<file path="src/rtl/bist_pkg.sv">
// bist_pkg: shared types and constants for the BIST controller and its pattern generator.
// Contents: FSM state encoding, Moore output bundle, LFSR seed/taps and step function.
// Used by: bist_controller, tpg_lfsr3.
package bist_pkg;

  typedef enum logic [2:0] {
    S_IDLE    = 3'd0,
    S_INIT    = 3'd1,
    S_RUN     = 3'd2,
    S_COMPARE = 3'd3,
    S_DONE    = 3'd4
  } state_t;

  // Moore outputs, registered together with the state they belong to.
  typedef struct packed {
    logic test_mode;
    logic misr_clr;
    logic busy;
  } moore_t;

  localparam logic [2:0] LFSR_SEED = 3'b001;
  // Feedback bits: the new q[0] is the XOR of q[2] and q[1].
  localparam logic [2:0] LFSR_TAPS = 3'b110;

  function automatic logic [2:0] lfsr_next(input logic [2:0] q);
    return {q[1], q[0], ^(q & LFSR_TAPS)};
  endfunction

  function automatic moore_t moore_of(input state_t s);
    moore_t m;
    m.test_mode = (s == S_INIT) || (s == S_RUN) || (s == S_COMPARE);
    m.busy      = m.test_mode;
    m.misr_clr  = (s == S_IDLE) || (s == S_INIT) || (s == S_DONE);
    return m;
  endfunction

endpackage

</file>
<file path="src/rtl/tpg_lfsr3.sv">
// tpg_lfsr3: 3-bit maximal-length LFSR test pattern generator (period 7).
// Ports: clock, reset (async, active-high, loads seed), seed_load (load seed),
//        enable (advance one step), q (current pattern).
module tpg_lfsr3
  import bist_pkg::*;
(
  input  logic       clock,
  input  logic       reset,
  input  logic       seed_load,
  input  logic       enable,
  output logic [2:0] q
);

  always_ff @(posedge clock or posedge reset) begin
    if (reset) begin
      q <= LFSR_SEED;
    end else if (seed_load) begin
      q <= LFSR_SEED;
    end else if (enable) begin
      q <= lfsr_next(q);
    end
  end

endmodule

</file>
<file path="src/rtl/bist_controller.sv">
// bist_controller: runs NUM_PATTERNS LFSR patterns into an adder CUT and checks the MISR signature.
// Ports: clock, reset (async, active-high), start, abort, misr_sig in; tpg_pattern, test_mode,
//        misr_clr, busy, done, pass, sig_captured out (all registered).
module bist_controller
  import bist_pkg::*;
#(
  parameter int         NUM_PATTERNS = 7,
  parameter logic [3:0] GOLDEN_SIG   = 4'h0
) (
  input  logic       clock,
  input  logic       reset,
  input  logic       start,
  input  logic       abort,
  input  logic [3:0] misr_sig,
  output logic [2:0] tpg_pattern,
  output logic       test_mode,
  output logic       misr_clr,
  output logic       busy,
  output logic       done,
  output logic       pass,
  output logic [3:0] sig_captured
);

  localparam logic [7:0] LAST_COUNT = 8'(NUM_PATTERNS - 1);

  state_t     state;
  moore_t     moore;
  logic [7:0] count;

  // The LFSR is seeded on the INIT->RUN edge so pattern 0 is visible in the first RUN cycle.
  tpg_lfsr3 u_tpg (
    .clock     (clock),
    .reset     (reset),
    .seed_load (state == S_INIT),
    .enable    (state == S_RUN),
    .q         (tpg_pattern)
  );

  assign test_mode = moore.test_mode;
  assign misr_clr  = moore.misr_clr;
  assign busy      = moore.busy;

  always_ff @(posedge clock or posedge reset) begin
    if (reset) begin
      state        <= S_IDLE;
      moore        <= moore_of(S_IDLE);
      count        <= 8'd0;
      done         <= 1'b0;
      pass         <= 1'b0;
      sig_captured <= 4'h0;
    end else begin
      case (state)
        S_IDLE: begin
          if (start) begin
            state <= S_INIT;
            moore <= moore_of(S_INIT);
          end
        end
        S_INIT: begin
          if (abort) begin
            state <= S_IDLE;
            moore <= moore_of(S_IDLE);
            done  <= 1'b0;
            pass  <= 1'b0;
          end else begin
            state <= S_RUN;
            moore <= moore_of(S_RUN);
            count <= 8'd0;
          end
        end
        S_RUN: begin
          if (abort) begin
            state <= S_IDLE;
            moore <= moore_of(S_IDLE);
            done  <= 1'b0;
            pass  <= 1'b0;
          end else begin
            count <= count + 8'd1;
            if (count == LAST_COUNT) begin
              state <= S_COMPARE;
              moore <= moore_of(S_COMPARE);
            end
          end
        end
        S_COMPARE: begin
          if (abort) begin
            state <= S_IDLE;
            moore <= moore_of(S_IDLE);
            done  <= 1'b0;
            pass  <= 1'b0;
          end else begin
            state        <= S_DONE;
            moore        <= moore_of(S_DONE);
            sig_captured <= misr_sig;
            pass         <= (misr_sig == GOLDEN_SIG);
            done         <= 1'b1;
          end
        end
        S_DONE: begin
          // A new run clears the previous verdict; sig_captured is kept until the next COMPARE.
          if (start) begin
            state <= S_INIT;
            moore <= moore_of(S_INIT);
            done  <= 1'b0;
            pass  <= 1'b0;
          end
        end
        default: begin
          state <= S_IDLE;
          moore <= moore_of(S_IDLE);
          done  <= 1'b0;
          pass  <= 1'b0;
        end
      endcase
    end
  end

endmodule

</file>
<file path="config.mk">
export PLATFORM = ihp-sg13g2
export DESIGN_NAME = bist_controller
export DESIGN_NICKNAME = d
export VERILOG_FILES = /design/src/rtl/bist_pkg.sv /design/src/rtl/tpg_lfsr3.sv /design/src/rtl/bist_controller.sv
export SDC_FILE = /design/constraint.sdc
export NUM_CORES = 1
export LEC_CHECK = 0
export ABC_AREA = 1
export BUFFER_PORTS_ARGS = -buffer_cell sg13g2_buf_2
export CELL_PAD_IN_SITES_DETAIL_PLACEMENT = 0
export CELL_PAD_IN_SITES_GLOBAL_PLACEMENT = 2
export CORE_MARGIN = 20
export CORE_UTILIZATION = 38
export DETAILED_ROUTE_END_ITERATION = 10
export HOLD_SLACK_MARGIN = 0.05
export PLACE_DENSITY = 0.95
export SLEW_MARGIN = 25
export SYNTH_ARGS = -nofsm -noshare
export SYNTH_HDL_FRONTEND = slang
export SYNTH_SLANG_ARGS = --single-unit
export TNS_END_PERCENT = 50
</file>
<file path="constraint.sdc">
create_clock -name clock -period 1.8 [get_ports clock]
set_input_delay 0.36 -clock clock [delete_from_list [all_inputs] [get_ports clock]]
set_output_delay 0.36 -clock clock [all_outputs]
set_load 0.01 [all_outputs]
</file>
---- Word-level counts from Yosys, hierarchy flattened ----
Cells that the tools add are included.
storage, ports and cells
  word-level logic and storage cells ...... 55
  output and inout bits ................... 12
  register bits after elaboration ......... 23
operators by class
  bitwise logic cells ..................... 2
  $add $sub $neg .......................... 1
  mux-type cells .......................... 22
  reduce and logical (&&, ||, !) cells .... 10
  equal/unequal tests ..................... 11
operators with widths
  operator             count
  $mux 3               10
  $mux 8               2
  $pmux 8 s2           1
  $pmux 3 s4           1
  $pmux 3 s3           1
  $add 8x1->8 const B  1
  $eq 8x3->1 const B   1
  $pmux 1 s4           2
  $eq 3x2->1 const B   2
  $ne 2x2->1 const B   3
  $reduce_and 3->1     2
  $logic_not 4->1      1
  $mux 1               4
  $ne 2x1->1 const B   2
  $reduce_and 2->1     2
  $reduce_or 2->1      2
  $eq 3x1->1 const B   1
  $eq 3x3->1 const B   1
  $logic_not 3->1      1
  $ne 3x3->1 const B   1
  $reduce_xor 3->1     1
  $mux 2               1
  $not 1->1            2
  $reduce_bool 2->1    1

---- Longest topological paths before layout ----
Gate-level depths: netlist of run 1.
  depth in word-level cells ............... 4
  depth in mapped cells ................... 8

---- Hierarchy ----
From an unflattened synthesis of run 1, not the netlist that was laid out.
second synthesis, totals
  cells, all modules ...................... 128
  area total of the unflattened synthesis .. 2,026.7 µm²
modules (own cells, without submodules)
  module           times used  area an instance (µm²)  cells an instance
  bist_controller  1           1,761.8                 112
  tpg_lfsr3        1           264.9                   16

---- Worst setup path before layout of run 1 ----
No wires, ideal clock.
  path type ............................... input-to-reg
  start ................................... input port abort
  end ..................................... register sig_captured[0]
  arrival time ............................ 0.854 ns
  path buffers ............................ 0
  cell stages on the path ................. 2
  path slack .............................. 0.824 ns
  cell sequence ........................... nor4_2 > mux2_1
between the ends
  longest elaborated chain between the ends .. 2
RTL lines
  what                               RTL line               source
  start: declaration                 bist_controller.sv:13  input logic abort,
  $not 1->1 (no source line)         n/a
  $reduce_and 2->1 (no source line)  n/a
  end signal: assignment             bist_controller.sv:94  sig_captured <= misr_sig;
  end: declaration                   bist_controller.sv:21  output logic [3:0] sig_captured
No other way between the ends.
A chain may end at the register's enable or synchronous reset.

---- Worst setup path after layout of run 1 ----
  start ................................... register state[1]
  end ..................................... register state[2]
between the ends
  longest elaborated chain between the ends .. 4
RTL lines
  what                                           RTL line               source
  start: declaration                             bist_controller.sv:26  state_t state;
  start signal: assignment                       bist_controller.sv:45  state <= S_IDLE;
  start signal: assignment                       bist_controller.sv:55  state <= S_INIT;
  start signal: assignment                       bist_controller.sv:61  state <= S_IDLE;
  $eq 3x3->1 or $logic_not 3->1 (tied branches)  bist_controller.sv:52  case (state)
  $reduce_or 2->1 (no source line)               n/a
  $ne 2x1->1 (no source line)                    n/a
  $reduce_and 2->1 (no source line)              n/a
Several ways; a longest one is shown, not always the timed one.

==> results.sh, run 1 <==
export IMPL_gp_congestion=0.492
export IMPL_start_util_pct=41.5
export IMPL_totalWireLength_um=3030
export IMPL_cts_root_buf="buf_4"
export IMPL_n_antenna_cell=0
export IMPL_slew_violations=0
export IMPL_postSynthCellCount=110
export IMPL_whs_path_depth=2
export IMPL_period_needed_ns=1.05
export IMPL_dr_total_vias=777
export IMPL_coreArea_um2=4470
export IMPL_n_fill_cell=267
export IMPL_worstRegToRegCells=7
export IMPL_fp_dieW_um=110
export IMPL_synth_distinct_cells=22
export IMPL_cap_violations=0
export IMPL_antenna_found_initial=0
export IMPL_cts_buffers=5
export IMPL_power_density_nw_per_um2=716
export IMPL_synth_seq_cells=22
export IMPL_cts_num_sinks=22
export IMPL_htreeDepth=2
export IMPL_finalSetupViolations=0
export IMPL_syn_num_nets=118
export IMPL_cts_buffer_depth=2
export IMPL_start_kind="flip-flop"
export IMPL_arrival_ns=1.12
export IMPL_fin_area_um2=2140
export IMPL_endpoint_kind="flip-flop"
export IMPL_crit_type="reg2reg"
export IMPL_syn_area_um2=1860
export IMPL_cp_max_fo=6
export IMPL_io_buffers=19
export IMPL_clk_pin_slew_ns=0.04
export IMPL_drt_iter0_markers=24
export IMPL_multiInputGateArea_um2=651
export IMPL_grt_pass1_wl_um=4880
export IMPL_rows=17
export IMPL_viasPerCell=5.59
export IMPL_cts_tree="built"
export IMPL_grt_usage_pct=3.74
export IMPL_setup_ws_ns=0.751
export IMPL_pin_count=20
export IMPL_drv_fanout=0
export IMPL_vdd_ir_drop_max_uv=3380
export IMPL_chipHeight_um=110
export IMPL_worst_pin_slew_ns=0.381
export IMPL_dr_pass1_iters=4
export IMPL_crit_required_ns=1.87
export IMPL_post_cts_resized=0
export IMPL_fmax_mhz=954
export IMPL_slew_headroom_pct=84.8
export IMPL_rsz0062_at_grt="no"
export IMPL_timing_rr_start="state[1]"
export IMPL_fin_skew_ns=0.00496
export IMPL_synth_area_per_cell_um2=16.9
export IMPL_layout_nets=147
export IMPL_final_common_cell="dfrbpq_1"
export IMPL_dpl_cell_area_um2=2050
export IMPL_rr_endpoint="state[2]"
export IMPL_routedWlPerCell_um=21.8
export IMPL_cts_setup_buffers=0
export IMPL_p_leak_nw=154
export IMPL_holdBufCountCts=0
export IMPL_final_cell_mix="22 x dfrbpq_1, 19 x inv_1, 19 x buf_2"
export IMPL_run_status="finished clean"
export IMPL_grt_max_degree=9
export IMPL_die_area_um2=12100
export IMPL_period_share_pct=58.3
export IMPL_hold_viol=0
export IMPL_worst_hold_path_endpoint="count[4]"
export IMPL_drive_gt1_share_pct=25.9
export IMPL_pre_cts_ws_ns=0.610
export IMPL_min_path_type="reg2reg"
export IMPL_area_growth_pct=14.9
export IMPL_dpl_hpwl_um=2440
export IMPL_clock_latency_ns=0.19
export IMPL_yosys_warnings=1
export IMPL_grt_overflow_total=0
export IMPL_tapCellCount=0
export IMPL_regToRegSetupSlack_ns=0.75
export IMPL_yosysSeqAreaShare_pct=58.0
export IMPL_seq_area_um2=1080
export IMPL_ant_nets=0
export IMPL_first_global_vias=761
export IMPL_tns_ns=0
export IMPL_synthFlopType="dfrbpq_1"
export IMPL_post_route_drc_count=0
export IMPL_min_delay_start="count[4]"
[cell families (layout without fill, tap and decap cells)]
logic type                Yosys count  count (layout)  synth area share, %
muxes                               3               3                 2.93
AOI/OAI and AO/OA                  22              22                 11.0
buffers and inverters              22              51                 6.93
and+or+nand+nor                    39              39                 19.5
DFF                                22              22                 58.0
xor gates and xnor gates            2               2                 1.56
[metrics by stage]
stage	hold WS (ns)	util, %	total power (W)	instances
floorplan	0.266	-	0.00118	110
finish	0.290	47.7	0.00153	139
global placement	0.280	45.9	0.00132	132
CTS	0.291	47.7	0.00154	139
detailed placement	0.279	45.9	0.00133	132
global route	0.312	47.7	0.00162	139
[flip-flops by register name (all words and copies together), names as in the netlist]
signal / cells
u_tpg.q: 3
pass: 1
state: 3
misr_clr: 1
test_mode: 1
done: 1
sig_captured: 4
count: 8
[report_power, final]
| part | total (W) | switching (W) | internal, W |
|---|---|---|---|
| logic | 0.000368 | 0.000206 | 0.000162 |
| registers | 0.000951 | 0.0000794 | 0.000872 |
| clock network | 0.000209 | 0.000103 | 0.000106 |
| total | 0.00153 | 0.000389 | 0.00114 |
[metal layers]
metal / part of all wire (%) / GRT usage, % / vias to the layer above / wire [um]
Metal5: 0 / 0 / - / 0
Metal3: 45 / 5.85 / 9 / 1370
Metal4: 1.2 / 0 / 0 / 35
Metal1: - / - / 431 / -
Metal2: 54 / 9.60 / 337 / 1630
[worst max-delay path: stages, from the launching register on]
cell and delay, ns:
dfrbpq_1 0.22, inv_2 0.05, nor3_2 0.12, inv_2 0.11
nor2_2 0.16, o21ai_1 0.10, nand2_2 0.07, a21o_1 0.10
[cells in the mapped netlist (3+ instances only)]
master     n  area (um2)
inv_1     17        92.5
nand2b_1   3        27.2
o21ai_1   11        99.8
a21oi_1    9        81.6
nor2_1     7        50.8
nand2_1    9        65.3
mux2_1     3        54.4
nor2_2     3        32.7
nand3_1    9        81.6
inv_2      4        29.0
dfrbpq_1  22        1080
[cell type report]
cell class / count / share of cell area (%)
Sequential cell: 22 / 50.5
Clock buffer: 5 / 3.40
Clock inverter: 2 / 0.510
Inverter: 21 / 5.69
Timing Repair Buffer: 23 / 9.43
Multi-Input combinational cell: 66 / 30.5
[how the worst max path moves through the flow]
stage	cells past startpoint	endpoint	slack [ns]	from
2_1_floorplan	2	sig_captured[0]	0.82	abort
3_3_place_gp	3	sig_captured[0]	0.67	abort
3_5_place_dp	3	sig_captured[1]	0.61	abort
4_1_cts	8	misr_clr	0.75	state[1]
5_1_grt	8	misr_clr	0.65	state[1]
6_report	7	state[2]	0.75	state[1]
Power figures use the tool's default switching activity.
==> run 2: changes to the inputs <==
--- a/config.mk
+++ b/config.mk
@@ -10,10 +10,10 @@
 export CELL_PAD_IN_SITES_DETAIL_PLACEMENT = 0
 export CELL_PAD_IN_SITES_GLOBAL_PLACEMENT = 2
 export CORE_MARGIN = 20
-export CORE_UTILIZATION = 38
+export CORE_UTILIZATION = 36
 export DETAILED_ROUTE_END_ITERATION = 10
 export HOLD_SLACK_MARGIN = 0.05
-export PLACE_DENSITY = 0.95
+export PLACE_DENSITY = 0.91
 export SLEW_MARGIN = 25
 export SYNTH_ARGS = -nofsm -noshare
 export SYNTH_HDL_FRONTEND = slang
==> constraint.sdc (replaced) <==
create_clock -name clock -period 1.1 [get_ports clock]
set_input_delay 0.22 -clock clock [delete_from_list [all_inputs] [get_ports clock]]
set_output_delay 0.22 -clock clock [all_outputs]
set_load 0.01 [all_outputs]
==> run 2 against run 1 <==
  * Setup slack lost 0.63 ns
  * Power increased by 68%
  * Design area increased by 3.7%
  * Via count grew 2.8%
  * Clock power is 67% higher
  * Sequential power increased by 62%
  * Critical path depth is 1 lower
  * Wire length up 5.5%
  * Maximum frequency rose by 7.3%
  * Clock skew decreased by 0.0018 ns
  * Combinational power is 83% higher
  * Largest power group unchanged
==> results.sh, run 2 (synthesis gave the netlist of run 1 again) <==
export IMPL_worst_pin_slew_ns=0.311
export IMPL_vdd_ir_drop_max_uv=7750
export IMPL_grt_max_degree=9
export IMPL_path_common_cell="nand3_1"
export IMPL_regToRegSetupSlack_ns=0.12
export IMPL_htreeDepth=2
export IMPL_chipHeight_um=112
export IMPL_fin_cells=143
export IMPL_min_delay_start="misr_sig[2]"
export IMPL_start_kind="flip-flop"
export IMPL_post_route_drc_count=0
export IMPL_hold_viol=0
export IMPL_grt_pass1_wl_um=5130
export IMPL_cap_violations=0
export IMPL_regMostFlops="count"
export IMPL_slew_violations=0
export IMPL_post_cts_resized=0
export IMPL_drv_fanout=0
export IMPL_crit_required_ns=1.18
export IMPL_run_status="finished clean"
export IMPL_seq_area_um2=1080
export IMPL_viasPerCell=5.59
export IMPL_pin_count=20
export IMPL_final_cell_mix="22 x dfrbpq_1, 19 x inv_1, 19 x buf_2"
export IMPL_start_util_pct=38.2
export IMPL_grt_overflow_total=0
export IMPL_cp_slowest_cell="dfrbpq_1"
export IMPL_tns_ns=0
export IMPL_cp_max_fo=5
export IMPL_n_fill_cell=306
export IMPL_arrival_ns=1.06
export IMPL_multiInputGateArea_um2=651
export IMPL_power_density_nw_per_um2=1160
export IMPL_dr_total_vias=799
export IMPL_cts_root_buf="buf_4"
export IMPL_tapCellCount=0
export IMPL_final_common_cell="dfrbpq_1"
export IMPL_routedWlPerCell_um=22.4
export IMPL_drive_gt1_share_pct=27.3
export IMPL_crit_type="reg2reg"
export IMPL_area_growth_pct=19.1
export IMPL_finalSetupViolations=0
export IMPL_gp_congestion=0.512
export IMPL_cp_cell_sequence="nand3_1 -> nor3_2 -> nand3_1 -> nand2_1 -> nand3_1 -> nand2_1"
export IMPL_wl_metal3_um=1450
export IMPL_place_inst=136
export IMPL_dpl_hpwl_um=2530
export IMPL_antenna_found_initial=0
export IMPL_cts_setup_buffers=0
export IMPL_dr_pass1_iters=4
export IMPL_worstRegToRegCells=6
export IMPL_clk_pin_slew_ns=0.04
export IMPL_cts_tree="built"
export IMPL_cts_num_sinks=22
export IMPL_totalWireLength_um=3200
export IMPL_holdBufCountCts=0
export IMPL_timing_rr_start="count[1]"
export IMPL_ant_nets=0
export IMPL_drt_iter0_markers=30
export IMPL_period_share_pct=88.9
export IMPL_worst_hold_path_endpoint="sig_captured[2]"
export IMPL_die_area_um2=12500
export IMPL_fmax_mhz=1020
export IMPL_layout_nets=151
export IMPL_cts_buffers=5
export IMPL_slew_headroom_pct=87.6
export IMPL_cts_buffer_depth=2
export IMPL_fp_dieW_um=112
export IMPL_rr_endpoint="count[7]"
export IMPL_endpoint_kind="flip-flop"
export IMPL_wl_metal2_um=1740
export IMPL_rows=18
export IMPL_p_leak_nw=174
export IMPL_slowest_delay_ns=0.24
export IMPL_largest_register_ffs=8
export IMPL_min_path_type="in2reg"
export IMPL_fin_skew_ns=0.00312
export IMPL_wl_metal4_um=14
export IMPL_whs_path_depth=3
export IMPL_n_antenna_cell=0
export IMPL_period_needed_ns=0.978
export IMPL_io_buffers=19
export IMPL_clock_latency_ns=0.19
export IMPL_coreArea_um2=4870
export IMPL_rsz0062_at_grt="no"
export IMPL_grt_usage_pct=3.86
export IMPL_first_global_vias=832
export IMPL_reg_top3="count: 8 flops, sig_captured: 4 flops"
[run 2: power breakdown]
group / switching (W) / total, W / internal, W
Combinational: 0.000368 / 0.000673 / 0.000305
Sequential: 0.000116 / 0.00154 / 0.00143
Clock: 0.000175 / 0.000348 / 0.000173
Total: 0.000659 / 0.00256 / 0.00190
[run 2: metrics by stage]
| step | instance area, um2 | hold WS [ns] | util, % | total power, W | setup slack [ns] |
|---|---|---|---|---|---|
| global route | 2210 | 0.209 | 45.5 | 0.00271 | 0.0364 |
| detailed placement | 2130 | 0.290 | 43.8 | 0.00224 | 0.122 |
| finish | 2210 | 0.208 | 45.5 | 0.00256 | 0.122 |
| floorplan | 1860 | 0.266 | - | 0.00193 | 0.246 |
| CTS | 2210 | 0.202 | 45.5 | 0.00259 | 0.125 |
| global placement | 2130 | 0.283 | 43.8 | 0.00222 | 0.148 |
[run 2: area by class of cell]
class | instances | area share [%]
clock inverters | 2 | 0.492
clock buffers | 5 | 3.28
inverters | 21 | 5.49
repair buffers | 27 | 12.6
multi-input cells | 66 | 29.4
flip-flops and latches | 22 | 48.7
[run 2: layer usage]
metal   vias to the layer above  part of all wire (%)  track usage (%)
Metal5                        -                     0                0
Metal4                        0                  0.44                0
Metal2                      359                    54             9.89
Metal1                      438                     -                -
Metal3                        2                    45             6.05
[run 2: critical path: cells and delay by family (launching register included)]
| kind | cells | cell delay (ns) |
|---|---|---|
| flops | 1 | 0.24 |
| simple gates | 6 | 0.63 |
[run 2: worst max-delay path by stage]
| stage | from | to | slack, ns | cells past startpoint |
|---|---|---|---|---|
| after global placement | abort | sig_captured[0] | 0.15 | 3 |
| final | count[1] | count[7] | 0.12 | 6 |
| after global routing | state[1] | misr_clr | 0.04 | 8 |
| after floorplan | count[0] | count[7] | 0.25 | 6 |
| after detailed placement | abort | sig_captured[1] | 0.12 | 3 |
| after CTS | count[1] | count[7] | 0.13 | 6 |
==> run 3: changes to the inputs <==
--- a/config.mk
+++ b/config.mk
@@ -6,14 +6,14 @@
 export NUM_CORES = 1
 export LEC_CHECK = 0
 export ABC_AREA = 1
-export BUFFER_PORTS_ARGS = -buffer_cell sg13g2_buf_2
 export CELL_PAD_IN_SITES_DETAIL_PLACEMENT = 0
 export CELL_PAD_IN_SITES_GLOBAL_PLACEMENT = 2
 export CORE_MARGIN = 20
-export CORE_UTILIZATION = 36
+export CORE_UTILIZATION = 39
 export DETAILED_ROUTE_END_ITERATION = 10
+export DONT_BUFFER_PORTS = 1
 export HOLD_SLACK_MARGIN = 0.05
-export PLACE_DENSITY = 0.91
+export PLACE_DENSITY = 0.89
 export SLEW_MARGIN = 25
 export SYNTH_ARGS = -nofsm -noshare
 export SYNTH_HDL_FRONTEND = slang
==> run 3 against run 2 <==
  * Die area decreased by 5.0%
  * Power decreased by 9.6%
  * Sequential power about the same
  * Design area decreased by 11%
  * Utilization decreased by 0.73 points
  * First-iteration DRC count increased by 130%
  * Combinational power decreased by 28%
  * Largest cell class unchanged
==> results.sh, run 3 (synthesis gave the netlist of run 1 again) <==
export IMPL_whs_path_depth=2
export IMPL_p_leak_nw=157
export IMPL_layout_nets=133
export IMPL_htreeDepth=2
export IMPL_chipHeight_um=109
export IMPL_period_needed_ns=1.03
export IMPL_coreArea_um2=4410
export IMPL_worstRegToRegCells=7
export IMPL_endpoint_kind="flip-flop"
export IMPL_power_density_nw_per_um2=1170
export IMPL_drive_gt1_share_pct=14.4
export IMPL_endpoint="count[4]"
export IMPL_start_kind="flip-flop"
export IMPL_cp_max_fo=7
export IMPL_vdd_ir_drop_max_uv=4530
export IMPL_grt_pass1_wl_um=4800
export IMPL_start_util_pct=42.1
export IMPL_cts_buffers=5
export IMPL_crit_type="reg2reg"
export IMPL_antenna_found_initial=0
export IMPL_cts_root_buf="buf_2"
export IMPL_fp_dieW_um=109
export IMPL_hold_viol=0
export IMPL_final_common_cell="dfrbpq_1"
export IMPL_slew_violations=0
export IMPL_run_status="finished clean"
export IMPL_cts_num_sinks=22
export IMPL_viasPerCell=5.95
export IMPL_clock_latency_ns=0.19
export IMPL_tapCellCount=0
export IMPL_cts_tree="built"
export IMPL_finalSetupViolations=0
export IMPL_totalWireLength_um=2920
export IMPL_pin_count=20
export IMPL_pre_cts_ws_ns=0.105
export IMPL_fmax_mhz=972
export IMPL_final_cell_mix="22 x dfrbpq_1, 19 x inv_1, 11 x o21ai_1"
export IMPL_die_area_um2=11900
export IMPL_dr_pass1_iters=4
export IMPL_routedWlPerCell_um=23.3
export IMPL_arrival_ns=1.10
export IMPL_drt_iter0_markers=69
export IMPL_grt_max_degree=9
export IMPL_largest_register_ffs=8
export IMPL_regMostFlops="count"
export IMPL_gp_congestion=0.503
export IMPL_n_antenna_cell=0
export IMPL_crit_start="state[0]"
export IMPL_io_buffers=0
export IMPL_crit_required_ns=1.17
export IMPL_holdBufCountCts=0
export IMPL_worst_pin_slew_ns=0.186
export IMPL_fin_skew_ns=0.00366
export IMPL_timing_rr_start="state[0]"
export IMPL_dr_total_vias=744
export IMPL_ant_nets=0
export IMPL_post_route_drc_count=0
export IMPL_rows=17
export IMPL_period_share_pct=93.5
export IMPL_tns_ns=0
export IMPL_setup_ws_ns=0.0715
export IMPL_dpl_hpwl_um=2310
export IMPL_clk_pin_slew_ns=0.06
export IMPL_min_path_type="in2reg"
export IMPL_slew_headroom_pct=92.6
export IMPL_grt_usage_pct=3.78
export IMPL_cts_setup_buffers=0
export IMPL_grt_overflow_total=0
export IMPL_cap_violations=0
export IMPL_area_growth_pct=6.25
export IMPL_post_cts_resized=0
export IMPL_rr_endpoint="count[4]"
export IMPL_first_global_vias=763
export IMPL_drv_fanout=0
export IMPL_regToRegSetupSlack_ns=0.07
export IMPL_rsz0062_at_grt="no"
export IMPL_cts_buffer_depth=2
export IMPL_reg_top3="count: 8 flops, sig_captured: 4 flops"
## run 3: power breakdown
part	switching (W)	internal, W
clock network	0.000161	0.0000962
logic	0.000294	0.000193
registers	0.000152	0.00142
## run 3: metrics by stage
stage / cells / area (um2) / total power [W] / hold WS (ns) / util, %
3_3_place_gp: 118 / 1920 / 0.00208 / 0.281 / 43.5
2_1_floorplan: 110 / 1860 / 0.00193 / 0.266 / -
5_1_grt: 125 / 1970 / 0.00244 / 0.110 / 44.8
3_5_place_dp: 118 / 1920 / 0.00209 / 0.293 / 43.5
4_1_cts: 125 / 1970 / 0.00234 / 0.135 / 44.8
6_report: 125 / 1970 / 0.00232 / 0.146 / 44.8
## run 3: area by class of cell
cell class	instances	area (um2)
inverters	21	122
clock buffers	5	45.4
flip-flops and latches	22	1080
repair buffers	9	67.1
fillers	278	2440
multi-input cells	66	651
clock inverters	2	10.9
## run 3: worst min path at each step
| stage | startpoint | to | slack (ns) |
|---|---|---|---|
| final | misr_sig[2] | sig_captured[2] | 0.15 |
| after floorplan | count[4] | count[4] | 0.27 |
| after detailed placement | u_tpg.q[0] | u_tpg.q[1] | 0.29 |
| after CTS | misr_sig[2] | sig_captured[2] | 0.13 |
| after global placement | misr_clr | misr_clr | 0.28 |
| after global routing | misr_sig[3] | sig_captured[3] | 0.11 |
## run 3: critical path, stage by stage (launching register included)
cell      delay [ns]
dfrbpq_1        0.23
nor2_2          0.07
inv_2           0.05
nand2_2         0.08
nor2_2          0.17
buf_1           0.13
a21oi_1         0.08
nor2_1          0.08
## run 3: metal layers
metal   global-route usage [%]  up-vias  routed length [um]
Metal3                    5.86        3                1250
Metal4                       0        0                  10
Metal5                       0        -                   0
Metal2                    9.77      336                1650
Metal1                       -      405                   -
